<file path="src/rtl/io_ring_pkg.sv">
// Shared types for the IO ring power sequencer.
// State encoding, pad control bundle and its safe value.
package io_ring_pkg;

    typedef enum logic [3:0] {
        OFF,
        DEBOUNCE,
        ISO_REL,
        IE_EN,
        OE_EN,
        ACTIVE,
        SLP_ENT,
        SLEEP,
        WAKE
    } ring_state_e;

    typedef struct packed {
        logic ret;
        logic iso;
        logic ie;
        logic oe;
    } pad_ctrl_t;

    localparam pad_ctrl_t PAD_SAFE = '{
        ret: 1'b0,
        iso: 1'b1,
        ie:  1'b0,
        oe:  1'b0
    };

    // WAKE folds onto 3'b111; sleeping_o tells it apart from SLEEP
    function automatic logic [2:0] state_code(ring_state_e s);
        logic [3:0] raw;
        raw = s;
        return raw[3] ? 3'b111 : raw[2:0];
    endfunction

endpackage

</file>
<file path="src/rtl/io_ring_sync.sv">
// Multi-flop synchroniser for one asynchronous supply flag.
// Chain clears to 0 so a fresh reset reads as supply-not-good.
module io_ring_sync #(
    parameter int STAGES = 2
) (
    input  logic clk,
    input  logic rst_n,
    input  logic flag,
    output logic flag_sync
);

    logic [STAGES-1:0] chain;

    // shift the async flag through the flop chain
    always_ff @(posedge clk or negedge rst_n) begin
        if (!rst_n) begin
            chain <= '0;
        end else begin
            chain <= {chain[STAGES-2:0], flag};
        end
    end

    assign flag_sync = chain[STAGES-1];

endmodule

</file>
<file path="src/rtl/io_ring_pwr_seq.sv">
// IO ring supply sequencer: debounce, staged pad enables, sleep/wake.
// Supply loss after debounce drops the ring to the safe state and latches a fault.
module io_ring_pwr_seq
    import io_ring_pkg::*;
#(
    parameter int SYNC_STAGES = 2,
    parameter int DEB_CYCLES  = 1024,
    parameter int STEP_CYCLES = 16,
    parameter int CNT_W       = 11
) (
    input  logic       clk_i,
    input  logic       rst_ni,
    input  logic       vddio_ok_i,
    input  logic       vdd_ok_i,
    input  logic       sleep_req_i,
    output logic       pad_ret_o,
    output logic       pad_iso_o,
    output logic       pad_ie_o,
    output logic       pad_oe_o,
    output logic       ring_ready_o,
    output logic       sleeping_o,
    output logic [2:0] state_o,
    output logic       fault_o
);

    logic             vddio_sync;
    logic             vdd_sync;
    logic             supply_ok;
    ring_state_e      state;
    logic [CNT_W-1:0] cnt;
    logic [CNT_W-1:0] cnt_inc;
    logic             step_done;
    logic             deb_done;
    pad_ctrl_t        pad;
    logic             ready;
    logic             sleeping;
    logic             fault;

    io_ring_sync #(.STAGES(SYNC_STAGES)) u_sync_vddio (
        .clk       (clk_i),
        .rst_n     (rst_ni),
        .flag      (vddio_ok_i),
        .flag_sync (vddio_sync)
    );

    io_ring_sync #(.STAGES(SYNC_STAGES)) u_sync_vdd (
        .clk       (clk_i),
        .rst_n     (rst_ni),
        .flag      (vdd_ok_i),
        .flag_sync (vdd_sync)
    );

    assign supply_ok = vddio_sync & vdd_sync;
    assign cnt_inc   = (&cnt) ? cnt : cnt + CNT_W'(1);
    assign step_done = (cnt == CNT_W'(STEP_CYCLES - 1));
    assign deb_done  = (cnt == CNT_W'(DEB_CYCLES - 1));

    // sequencer FSM with shared counter and registered pad controls
    always_ff @(posedge clk_i or negedge rst_ni) begin
        if (!rst_ni) begin
            state    <= OFF;
            cnt      <= '0;
            pad      <= PAD_SAFE;
            ready    <= 1'b0;
            sleeping <= 1'b0;
            fault    <= 1'b0;
        end else if (!supply_ok && state != OFF && state != DEBOUNCE) begin
            state    <= OFF;
            cnt      <= '0;
            pad      <= PAD_SAFE;
            ready    <= 1'b0;
            sleeping <= 1'b0;
            fault    <= 1'b1;
        end else begin
            cnt <= cnt_inc;
            case (state)
                OFF: begin
                    cnt <= '0;
                    if (supply_ok) begin
                        state <= DEBOUNCE;
                    end
                end
                DEBOUNCE: begin
                    if (!supply_ok) begin
                        cnt <= '0;
                    end else if (deb_done) begin
                        state   <= ISO_REL;
                        cnt     <= '0;
                        pad.iso <= 1'b0;
                    end
                end
                ISO_REL: begin
                    if (step_done) begin
                        state  <= IE_EN;
                        cnt    <= '0;
                        pad.ie <= 1'b1;
                    end
                end
                IE_EN: begin
                    if (step_done) begin
                        state  <= OE_EN;
                        cnt    <= '0;
                        pad.oe <= 1'b1;
                    end
                end
                OE_EN: begin
                    if (step_done) begin
                        state <= ACTIVE;
                        cnt   <= '0;
                        ready <= 1'b1;
                    end
                end
                ACTIVE: begin
                    cnt <= '0;
                    if (sleep_req_i) begin
                        state   <= SLP_ENT;
                        pad.ret <= 1'b1;
                        ready   <= 1'b0;
                    end
                end
                SLP_ENT: begin
                    if (step_done) begin
                        state    <= SLEEP;
                        cnt      <= '0;
                        pad.iso  <= 1'b1;
                        pad.oe   <= 1'b0;
                        pad.ie   <= 1'b0;
                        sleeping <= 1'b1;
                    end
                end
                SLEEP: begin
                    cnt <= '0;
                    if (!sleep_req_i) begin
                        state    <= WAKE;
                        sleeping <= 1'b0;
                        pad.ie   <= 1'b1;
                        pad.oe   <= 1'b1;
                    end
                end
                WAKE: begin
                    if (step_done) begin
                        state   <= ACTIVE;
                        cnt     <= '0;
                        pad.iso <= 1'b0;
                        pad.ret <= 1'b0;
                        ready   <= 1'b1;
                    end
                end
                default: begin
                    state    <= OFF;
                    cnt      <= '0;
                    pad      <= PAD_SAFE;
                    ready    <= 1'b0;
                    sleeping <= 1'b0;
                end
            endcase
        end
    end

    assign pad_ret_o    = pad.ret;
    assign pad_iso_o    = pad.iso;
    assign pad_ie_o     = pad.ie;
    assign pad_oe_o     = pad.oe;
    assign ring_ready_o = ready;
    assign sleeping_o   = sleeping;
    assign fault_o      = fault;
    assign state_o      = state_code(state);

endmodule

</file>
<file path="config.mk">
export PLATFORM = ihp-sg13g2
export DESIGN_NAME = io_ring_pwr_seq
export DESIGN_NICKNAME = d
export VERILOG_FILES = /design/src/rtl/io_ring_pkg.sv /design/src/rtl/io_ring_sync.sv /design/src/rtl/io_ring_pwr_seq.sv
export SDC_FILE = /design/constraint.sdc
export NUM_CORES = 1
export LEC_CHECK = 0
export ABC_CLOCK_PERIOD_IN_PS = 3520
export BUFFER_PORTS_ARGS = -buffer_cell sg13g2_buf_4
export CAP_MARGIN = 30
export CORE_ASPECT_RATIO = 1.1
export CORE_MARGIN = 18
export CORE_UTILIZATION = 63
export DETAILED_ROUTE_END_ITERATION = 7
export GPL_ROUTABILITY_DRIVEN = 1
export PLACE_DENSITY = 0.92
export SLEW_MARGIN = 30
export SYNTH_ARGS = -nofsm -noshare
export SYNTH_HDL_FRONTEND = slang
export SYNTH_SLANG_ARGS = --single-unit
</file>
<file path="constraint.sdc">
create_clock -name clk_i -period 3.52 [get_ports clk_i]
set_input_delay 0.176 -clock clk_i [delete_from_list [all_inputs] [get_ports clk_i]]
set_output_delay 0.176 -clock clk_i [all_outputs]
set_load 0.05 [all_outputs]
</file>
* Word-level counts from Yosys, hierarchy flattened
Cells that the tools add are included.
** Operators by class
- Add/subtract/negate cells :: 1
- Eq/ne operators :: 27
- Multiplexer cells :: 36
- Bitwise operators :: 1
- Reductions and logical operators :: 21
** Operators by type and width (count)
- $mux 11 :: 5
- $mux 4 :: 11
- $pmux 4 s8 :: 1
- $ne 3x3->1 const B :: 9
- $reduce_or 6->1 :: 4
- $pmux 11 s2 :: 1
- $eq 4x3->1 const B :: 4
- $reduce_or 7->1 :: 2
- $ne 2x1->1 const B :: 6
- $pmux 1 s4 :: 3
- $add 11x1->11 const B :: 1
- $eq 11x10->1 const B :: 1
- $eq 11x4->1 const B :: 1
- $reduce_and 11->1 :: 1
- $pmux 1 s3 :: 3
- $reduce_and 3->1 :: 3
- $reduce_and 9->1 :: 1
- $eq 4x2->1 const B :: 2
- $mux 1 :: 8
- $reduce_and 4->1 :: 2
- $mux 3 :: 2
- $reduce_and 5->1 :: 1
- $reduce_or 5->1 :: 1
- $eq 4x1->1 const B :: 1
- 10 further kinds :: 12
** Storage, ports and cells
- Register bits :: 26
- Input port bits :: 5
- Word-level logic and storage cells :: 97

* Longest topological paths before layout
Gate-level depths: netlist of the first run.
- Depth in word-level cells :: 6
- Gate-level depth with buffers :: 7
- Depth with buffers taken out :: 6

* Hierarchy
From an unflattened synthesis of the first run, not the netlist that was laid out.
** Second synthesis, totals
- Cell total of the unflattened synthesis :: 185
- Area, all modules :: 2870.2 um^2
** Modules (own cells, without submodules)
- io_ring_pwr_seq :: times used 1, cells each 181, area an instance 2674.3 um^2
- io_ring_sync :: times used 2, cells each 2, area an instance 98.0 um^2

* Worst setup path before layout of the first run
OpenSTA, ideal clock, no wires.
- Path type :: reg-to-reg
- From :: register cnt[0]
- To :: register state[3]
- Library setup time :: 119 ps
- Data arrival time :: 1138 ps
- Setup slack :: 2262 ps
- Stages on the path, launching flop included :: 7
- Buffers on the path :: 0
- Period minus slack after synthesis :: 1258 ps
- Cells stage by stage :: dfrbpq_1 -> and4_2 -> and3_2 -> nor2_2 -> a221oi_1 -> nand2b_2 -> mux2_1
** Between the ends
- Cells in the longest elaborated chain, start to end :: 3
** Ends and longest elaborated chain
- start, declared :: line io_ring_pwr_seq.sv:30 : logic [CNT_W-1:0] cnt;
- start signal, assigned :: line io_ring_pwr_seq.sv:75 : cnt <= cnt_inc;
- $eq 11x10->1 or $eq 11x4->1 (tied branches) :: line io_ring_pwr_seq.sv:56, io_ring_pwr_seq.sv:55
- $ne 3x3->1 (no line) or $ne 3x1->1 (tied branches)
- $reduce_and 9->1 (no line) *
- end signal, assigned :: line io_ring_pwr_seq.sv:61 : state <= OFF;
- end signal, assigned :: line io_ring_pwr_seq.sv:68 : state <= OFF;
- end signal, assigned :: line io_ring_pwr_seq.sv:80 : state <= DEBOUNCE;
- end, declared :: line io_ring_pwr_seq.sv:29 : ring_state_e state;
Every way passes the cells marked *; elsewhere a longest branch is shown, timed or not.
A chain may end at the register's enable or synchronous reset.

* Worst setup path after layout of the first run
- From :: register state[0]
- To :: register pad, in the netlist pad_iso_o
** Between the ends
- Cells in the longest elaborated chain, start to end :: 5
** Ends and longest elaborated chain
- parallel branches: the longest is 5 deep, another holds $reduce_or 6->1
- end, declared :: line io_ring_pwr_seq.sv:34 : pad_ctrl_t pad;
Parallel ways; which one is timed is not known.

==> impl_metrics.toml, run 1 <==
[final_layout]
drive_gt1_share_pct = 13.30
final_util_pct = 71.07
n_fill_cell = 193
final_common_cell = "dfrbpq_1"
final_cell_mix = "26 x dfrbpq_1, 20 x a21oi_1, 17 x nand2_1, 15 x nor2_1, 14 x buf_4"
syn2layout_area_growth_pct = 10.72
multi_input_area_mm2 = 0.001341
fin_nets = 208
seq_area_mm2 = 0.001274
antenna_cells = 0
design_area_mm2 = 0.003017

[synthesis]
ys_seq_area_share_pct = 46.74
ys.flop_type = "dfrbpq_1"
syn-num-nets = 182
syn_inst = 177
synth.area.top_cells = "dfrbpq_1 47%, a21oi_1 6.7%, nand2_1 4.5%, a21o_1 4.2%, nor2_1 4.0%"
syn_avg_cell_area_um2 = 15.40
syn_area_mm2 = 0.002725
synth-seq-cells = 26
ys_warn_count = 1
synth_cell_types = 31
synth_top_cell_by_area = "dfrbpq_1"
netlist.area_leader.share_pct = 46.74

[floorplan]
die_area_mm2 = 0.01036
coreArea_mm2 = 0.004246
n_tap_cell = 0
initial_core_util_pct = 64.19
num_rows = 18
dieWidth_um = 98.71
die_h_um = 105.0
ioPinCount = 15

[clock_tree]
cts_setup_buffers = 0
path_clk_slew_ns = 0.08
worstSkewPairLatency_ns = 0.22
cts_tree = "built"
cts_sinks = 26
cts_max_level = 2
root_buffer = "buf_2"
ctsHoldBuffers = 0
cts_inserted_buffers = 5
clk_path_buf_depth = 2
cts_resized = 0

[global_route]
grt_pass1_vias = 1407
grt-ovfl-total = 0
antenna_found_initial = 0
grt_pass1_wl_mm = 8.229
grt_use_total_pct = 7.275
grt_max_degree = 9

[critical_path]
cp.arrival_ns = 1.73
critPathMaxStageDelay_ns = 0.33
crit_path_start_kind = "flip-flop"
path_buf_inv = 2
crit_chain = "buf_1 > buf_1 > nor2_1 > mux2_1 > a21o_1 > a221oi_1 > nand2b_2 > a221oi_1"
cp-end-kind = "flip-flop"
worstPathMaxFanout = 8
r2r_setup_slack_ns = 1.86
cp_slowest_cell = "a221oi_1"
path_delay_family = "compound AO/OA/AOI/OAI gates"
crit_type = "reg -> reg"
worstPathRequired_ns = 3.59

[power_and_ir_drop]
leakagePower_nw = 94.47
peakVddDrop_mv = 4.139
p_total_w = 0.0008259
powerDensity_mw_per_mm2 = 273.7

[worst_hold_path]
min_path_type = "in -> reg"

[route]
vias_per_cell = 6.990
drt_iter0_drc = 206
routedWlPerCell_um = 24.47
first_pass_iters = 4
totalWireLength_mm = 4.968
vias = 1419
drc = 0
antenna_left = 0

[timing]
relSlewSlack_pct = 85.37
setup_ws_ns = 1.859
drv_fanout = 0
period_needed_ns = 1.661
setup_viol = 0
max_freq_mhz = 602.2
drv_slew = 0
fin_crit_sh_pct = 47.18
clock_skew_ns = 0.008429
fin_setup_tns_ns = 0
rsz0062_at_grt = "no"
tightest_slew_ns = 0.3668
final_hold_viol_count = 0

[placed_design]
dp_slack_ns = 1.920
port_buffers = 14
hpwl_mm = 3.823
place.gp.congestion = 0.5182
placedInstanceArea_mm2 = 0.002961

[outcome]
run_status = "finished, final reports clean"

[run]
maxCapViolations = 0
[per-stage QoR]
| stage | std cells | hold WS [ns] |
|---|---|---|
| finish | 203 | 0.03665 |
| global route | 203 | 0.01320 |
| CTS | 203 | 0.03456 |
| detailed placement | 196 | 0.1855 |
| global placement | 196 | 0.1858 |
| floorplan | 177 | 0.1836 |
[power by group]
part           internal, W  switching [W]
Clock            0.0000303      0.0000618
Sequential        0.000440      0.0000187
Combinational     0.000107       0.000168
[cell usage after synthesis (all sizes together) (4+ instances only)]
master  instances
nand3          10
a21o            9
nor2b           8
buf             8
a21oi          20
nand4           5
o21ai           9
nor3            5
nor4            6
nand2          18
nand2b          5
dfrbpq         26
inv             9
nor2           16
a221oi          4
[cell families (layout without fill, tap and decap cells)]
group / Yosys count / after routing / share of synthesized area [%]
AND/OR/NAND/NOR: 83 / 83 / 28.30
AO/OA/AOI/OAI: 44 / 44 / 16.78
flip-flops: 26 / 26 / 46.74
buffers and inverters: 17 / 43 / 4.061
XOR/XNOR: 4 / 4 / 2.131
multiplexers: 3 / 3 / 1.997
[state kept, by name (all words and copies together) (netlist names)]
signal              count
u_sync_vddio.chain      2
cnt                    11
pad_iso_o               1
fault_o                 1
pad_ret_o               1
sleeping_o              1
ring_ready_o            1
u_sync_vdd.chain        2
pad_ie_o                1
state                   4
pad_oe_o                1
[area by class of cell]
cell class	instances	area share (%)
multi-input cells	134	44.44
flip-flops and latches	26	42.21
repair buffers	27	9.862
inverters	9	1.624
clock buffers	5	1.503
clock inverters	2	0.3608
[path summary, 6_finish.rpt]
path,startpoint,end,cells after the start
max,state[0],pad_iso_o,8
min,vdd_ok_i,u_sync_vdd.chain[0],1
max reg2reg,state[0],pad_iso_o,8
min reg2reg,u_sync_vddio.chain[0],u_sync_vddio.chain[1],0
max in group asynchronous,rst_ni,cnt[3],3
min in group asynchronous,rst_ni,u_sync_vdd.chain[0],1
[metal layers]
layer	vias to the layer above	routed length [µm]	global-route usage, %
Metal5	-	0	0
Metal4	0	423	0.2392
Metal3	96	2130	10.62
Metal2	627	2414	19.33
Metal1	696	-	-
Note: power is estimated with default switching activity, not from simulation.
==> inputs of run 2 (changes only) <==
- ABC_CLOCK_PERIOD_IN_PS: 3520 -> 1500
- CORE_UTILIZATION: 63 -> 53
- PLACE_DENSITY: 0.92 -> 0.83
- clock period: 3.52 -> 1.5 ns (I/O delays scaled with it)
==> run 2 against run 1 <==
  * Critical path depth decreased by 1
  * Final area rose by 3.4%
  * Global-route usage shrank 0.67 points
  * Via count is 1.9% lower
  * Die area rose by 12%
  * Sequential share of layout area decreased by 1.4 points
  * Combinational power grew 140%
  * Worst setup slack got worse by 1.7 ns
==> impl_metrics.toml, run 2 (synthesized netlist as in run 1, its figures left out) <==
[outcome]
run_status = "finished, final reports clean"

[global_route]
antenna_found_initial = 0
grt_max_degree = 9
grt_use_total_pct = 6.605
grt_pass1_vias = 1358
grt-ovfl-total = 0
grt_pass1_wl_mm = 8.388

[final_layout]
syn2layout_area_growth_pct = 14.51
largest_registers = "cnt (11), state (4)"
antenna_cells = 0
largest-register = "cnt"
largest_reg_flops = 11
final_common_cell = "dfrbpq_1"
final_cells = 211
final_cell_mix = "26 x dfrbpq_1, 20 x a21oi_1, 19 x buf_4, 19 x buf_1, 17 x nand2_1"
fin_nets = 216
drive_gt1_share_pct = 12.80

[floorplan]
n_tap_cell = 0
coreArea_mm2 = 0.004861
num_rows = 19
initial_core_util_pct = 56.07
ioPinCount = 15
die_area_mm2 = 0.01161
dieWidth_um = 104.4
die_h_um = 111.2

[route]
routed-wl-metal3_mm = 2.156
vias = 1392
totalWireLength_mm = 5.010
antenna_left = 0
routedWlPerCell_um = 23.74
drc = 0
first_pass_iters = 4
drt_iter0_drc = 76
vias_per_cell = 6.597
metal4_length_um = 147
metal2_length_mm = 2.697

[clock_tree]
ctsHoldBuffers = 2
cts_tree = "built"
clk_path_buf_depth = 2
cts_sinks = 26
worstSkewPairLatency_ns = 0.19
cts_inserted_buffers = 5
cts_max_level = 2
cts_resized = 0
root_buffer = "buf_4"
cts_setup_buffers = 0
path_clk_slew_ns = 0.05

[timing]
fin_crit_sh_pct = 90.99
fin_setup_tns_ns = 0
rsz0062_at_grt = "no"
period_needed_ns = 1.365
drv_slew = 0
whs_ns = 0.07686
setup_viol = 0
max_freq_mhz = 732.7
tightest_slew_ns = 0.3457
relSlewSlack_pct = 86.21
clock_skew_ns = 0.002703
drv_fanout = 0
final_hold_viol_count = 0

[worst_hold_path]
min_path_type = "in -> async"

[power_and_ir_drop]
leakagePower_nw = 125.6
powerDensity_mw_per_mm2 = 647.3
peakVddDrop_mv = 9.136

[placed_design]
hpwl_mm = 3.935
place.gp.congestion = 0.4705
port_buffers = 14
placedCellCount = 202

[critical_path]
worstPathRequired_ns = 1.57
cp-end-kind = "flip-flop"
crit_type = "reg -> reg"
regToRegStartpoint = "cnt[8]"
critPathLaunch = "cnt[8]"
cp.arrival_ns = 1.44
crit_path_start_kind = "flip-flop"
worstPathMaxFanout = 5

[run]
maxCapViolations = 0
-- run 2: cell count changes in the layout (fill, tap and decap cells not counted), sizes merged --
cell / previous run / this run
buf: 32 / 38
dlygate4sd3: 0 / 2
-- run 2: through the flow --
stage / power (W) / setup WS (ns) / instance area [µm²] / utilization (%)
global route: 0.002122 / 0.03749 / 3121 / 64.20
detailed placement: 0.001750 / 0.1739 / 3005 / 61.81
CTS: 0.002020 / 0.1547 / 3121 / 64.20
global placement: 0.001728 / 0.1798 / 3005 / 61.81
floorplan: 0.001535 / 0.2423 / 2725 / -
finish: 0.002020 / 0.1352 / 3121 / 64.20
-- run 2: report_power, final --
group	switching (W)	internal, W
Sequential	0.0000497	0.00104
Clock	0.000137	0.000127
Combinational	0.000406	0.000260
Total	0.000593	0.00143
-- run 2: path summary, 6_finish.rpt --
path / end / slack [ns] / depth (start not counted)
setup / recovery: state[2] / 0.14 / 7
hold reg to reg: u_sync_vddio.chain[1] / 0.20 / 0
min in group clk_i: ring_ready_o / 0.15 / 4
setup reg to reg: state[2] / 0.14 / 7
max in group asynchronous: state[1] / 1.12 / 2
hold / removal: sleeping_o / 0.08 / 1
-- run 2: layout make-up --
type	count	area, µm²
clock buffers	5	72.58
clock inverters	2	10.89
fillers	242	1740
inverters	9	48.99
multi-input cells	134	1341
flip-flops and latches	26	1274
repair buffers	35	373.8
-- run 2: metal layers --
metal,vias to the layer above,share of wire (%),global-route usage (%)
Metal4,2,2.9,0.1261
Metal5,-,0.16,0
Metal2,639,54,17.65
Metal1,712,-,-
Metal3,39,43,9.672
-- run 2: critical path, cell delays in order, from the launching register on --
cell      delay (ns)
dfrbpq_1        0.22
nor4_2          0.20
and3_2          0.22
nor2_2          0.05
a221oi_1        0.22
buf_1           0.16
a21o_1          0.11
nand3_1         0.06
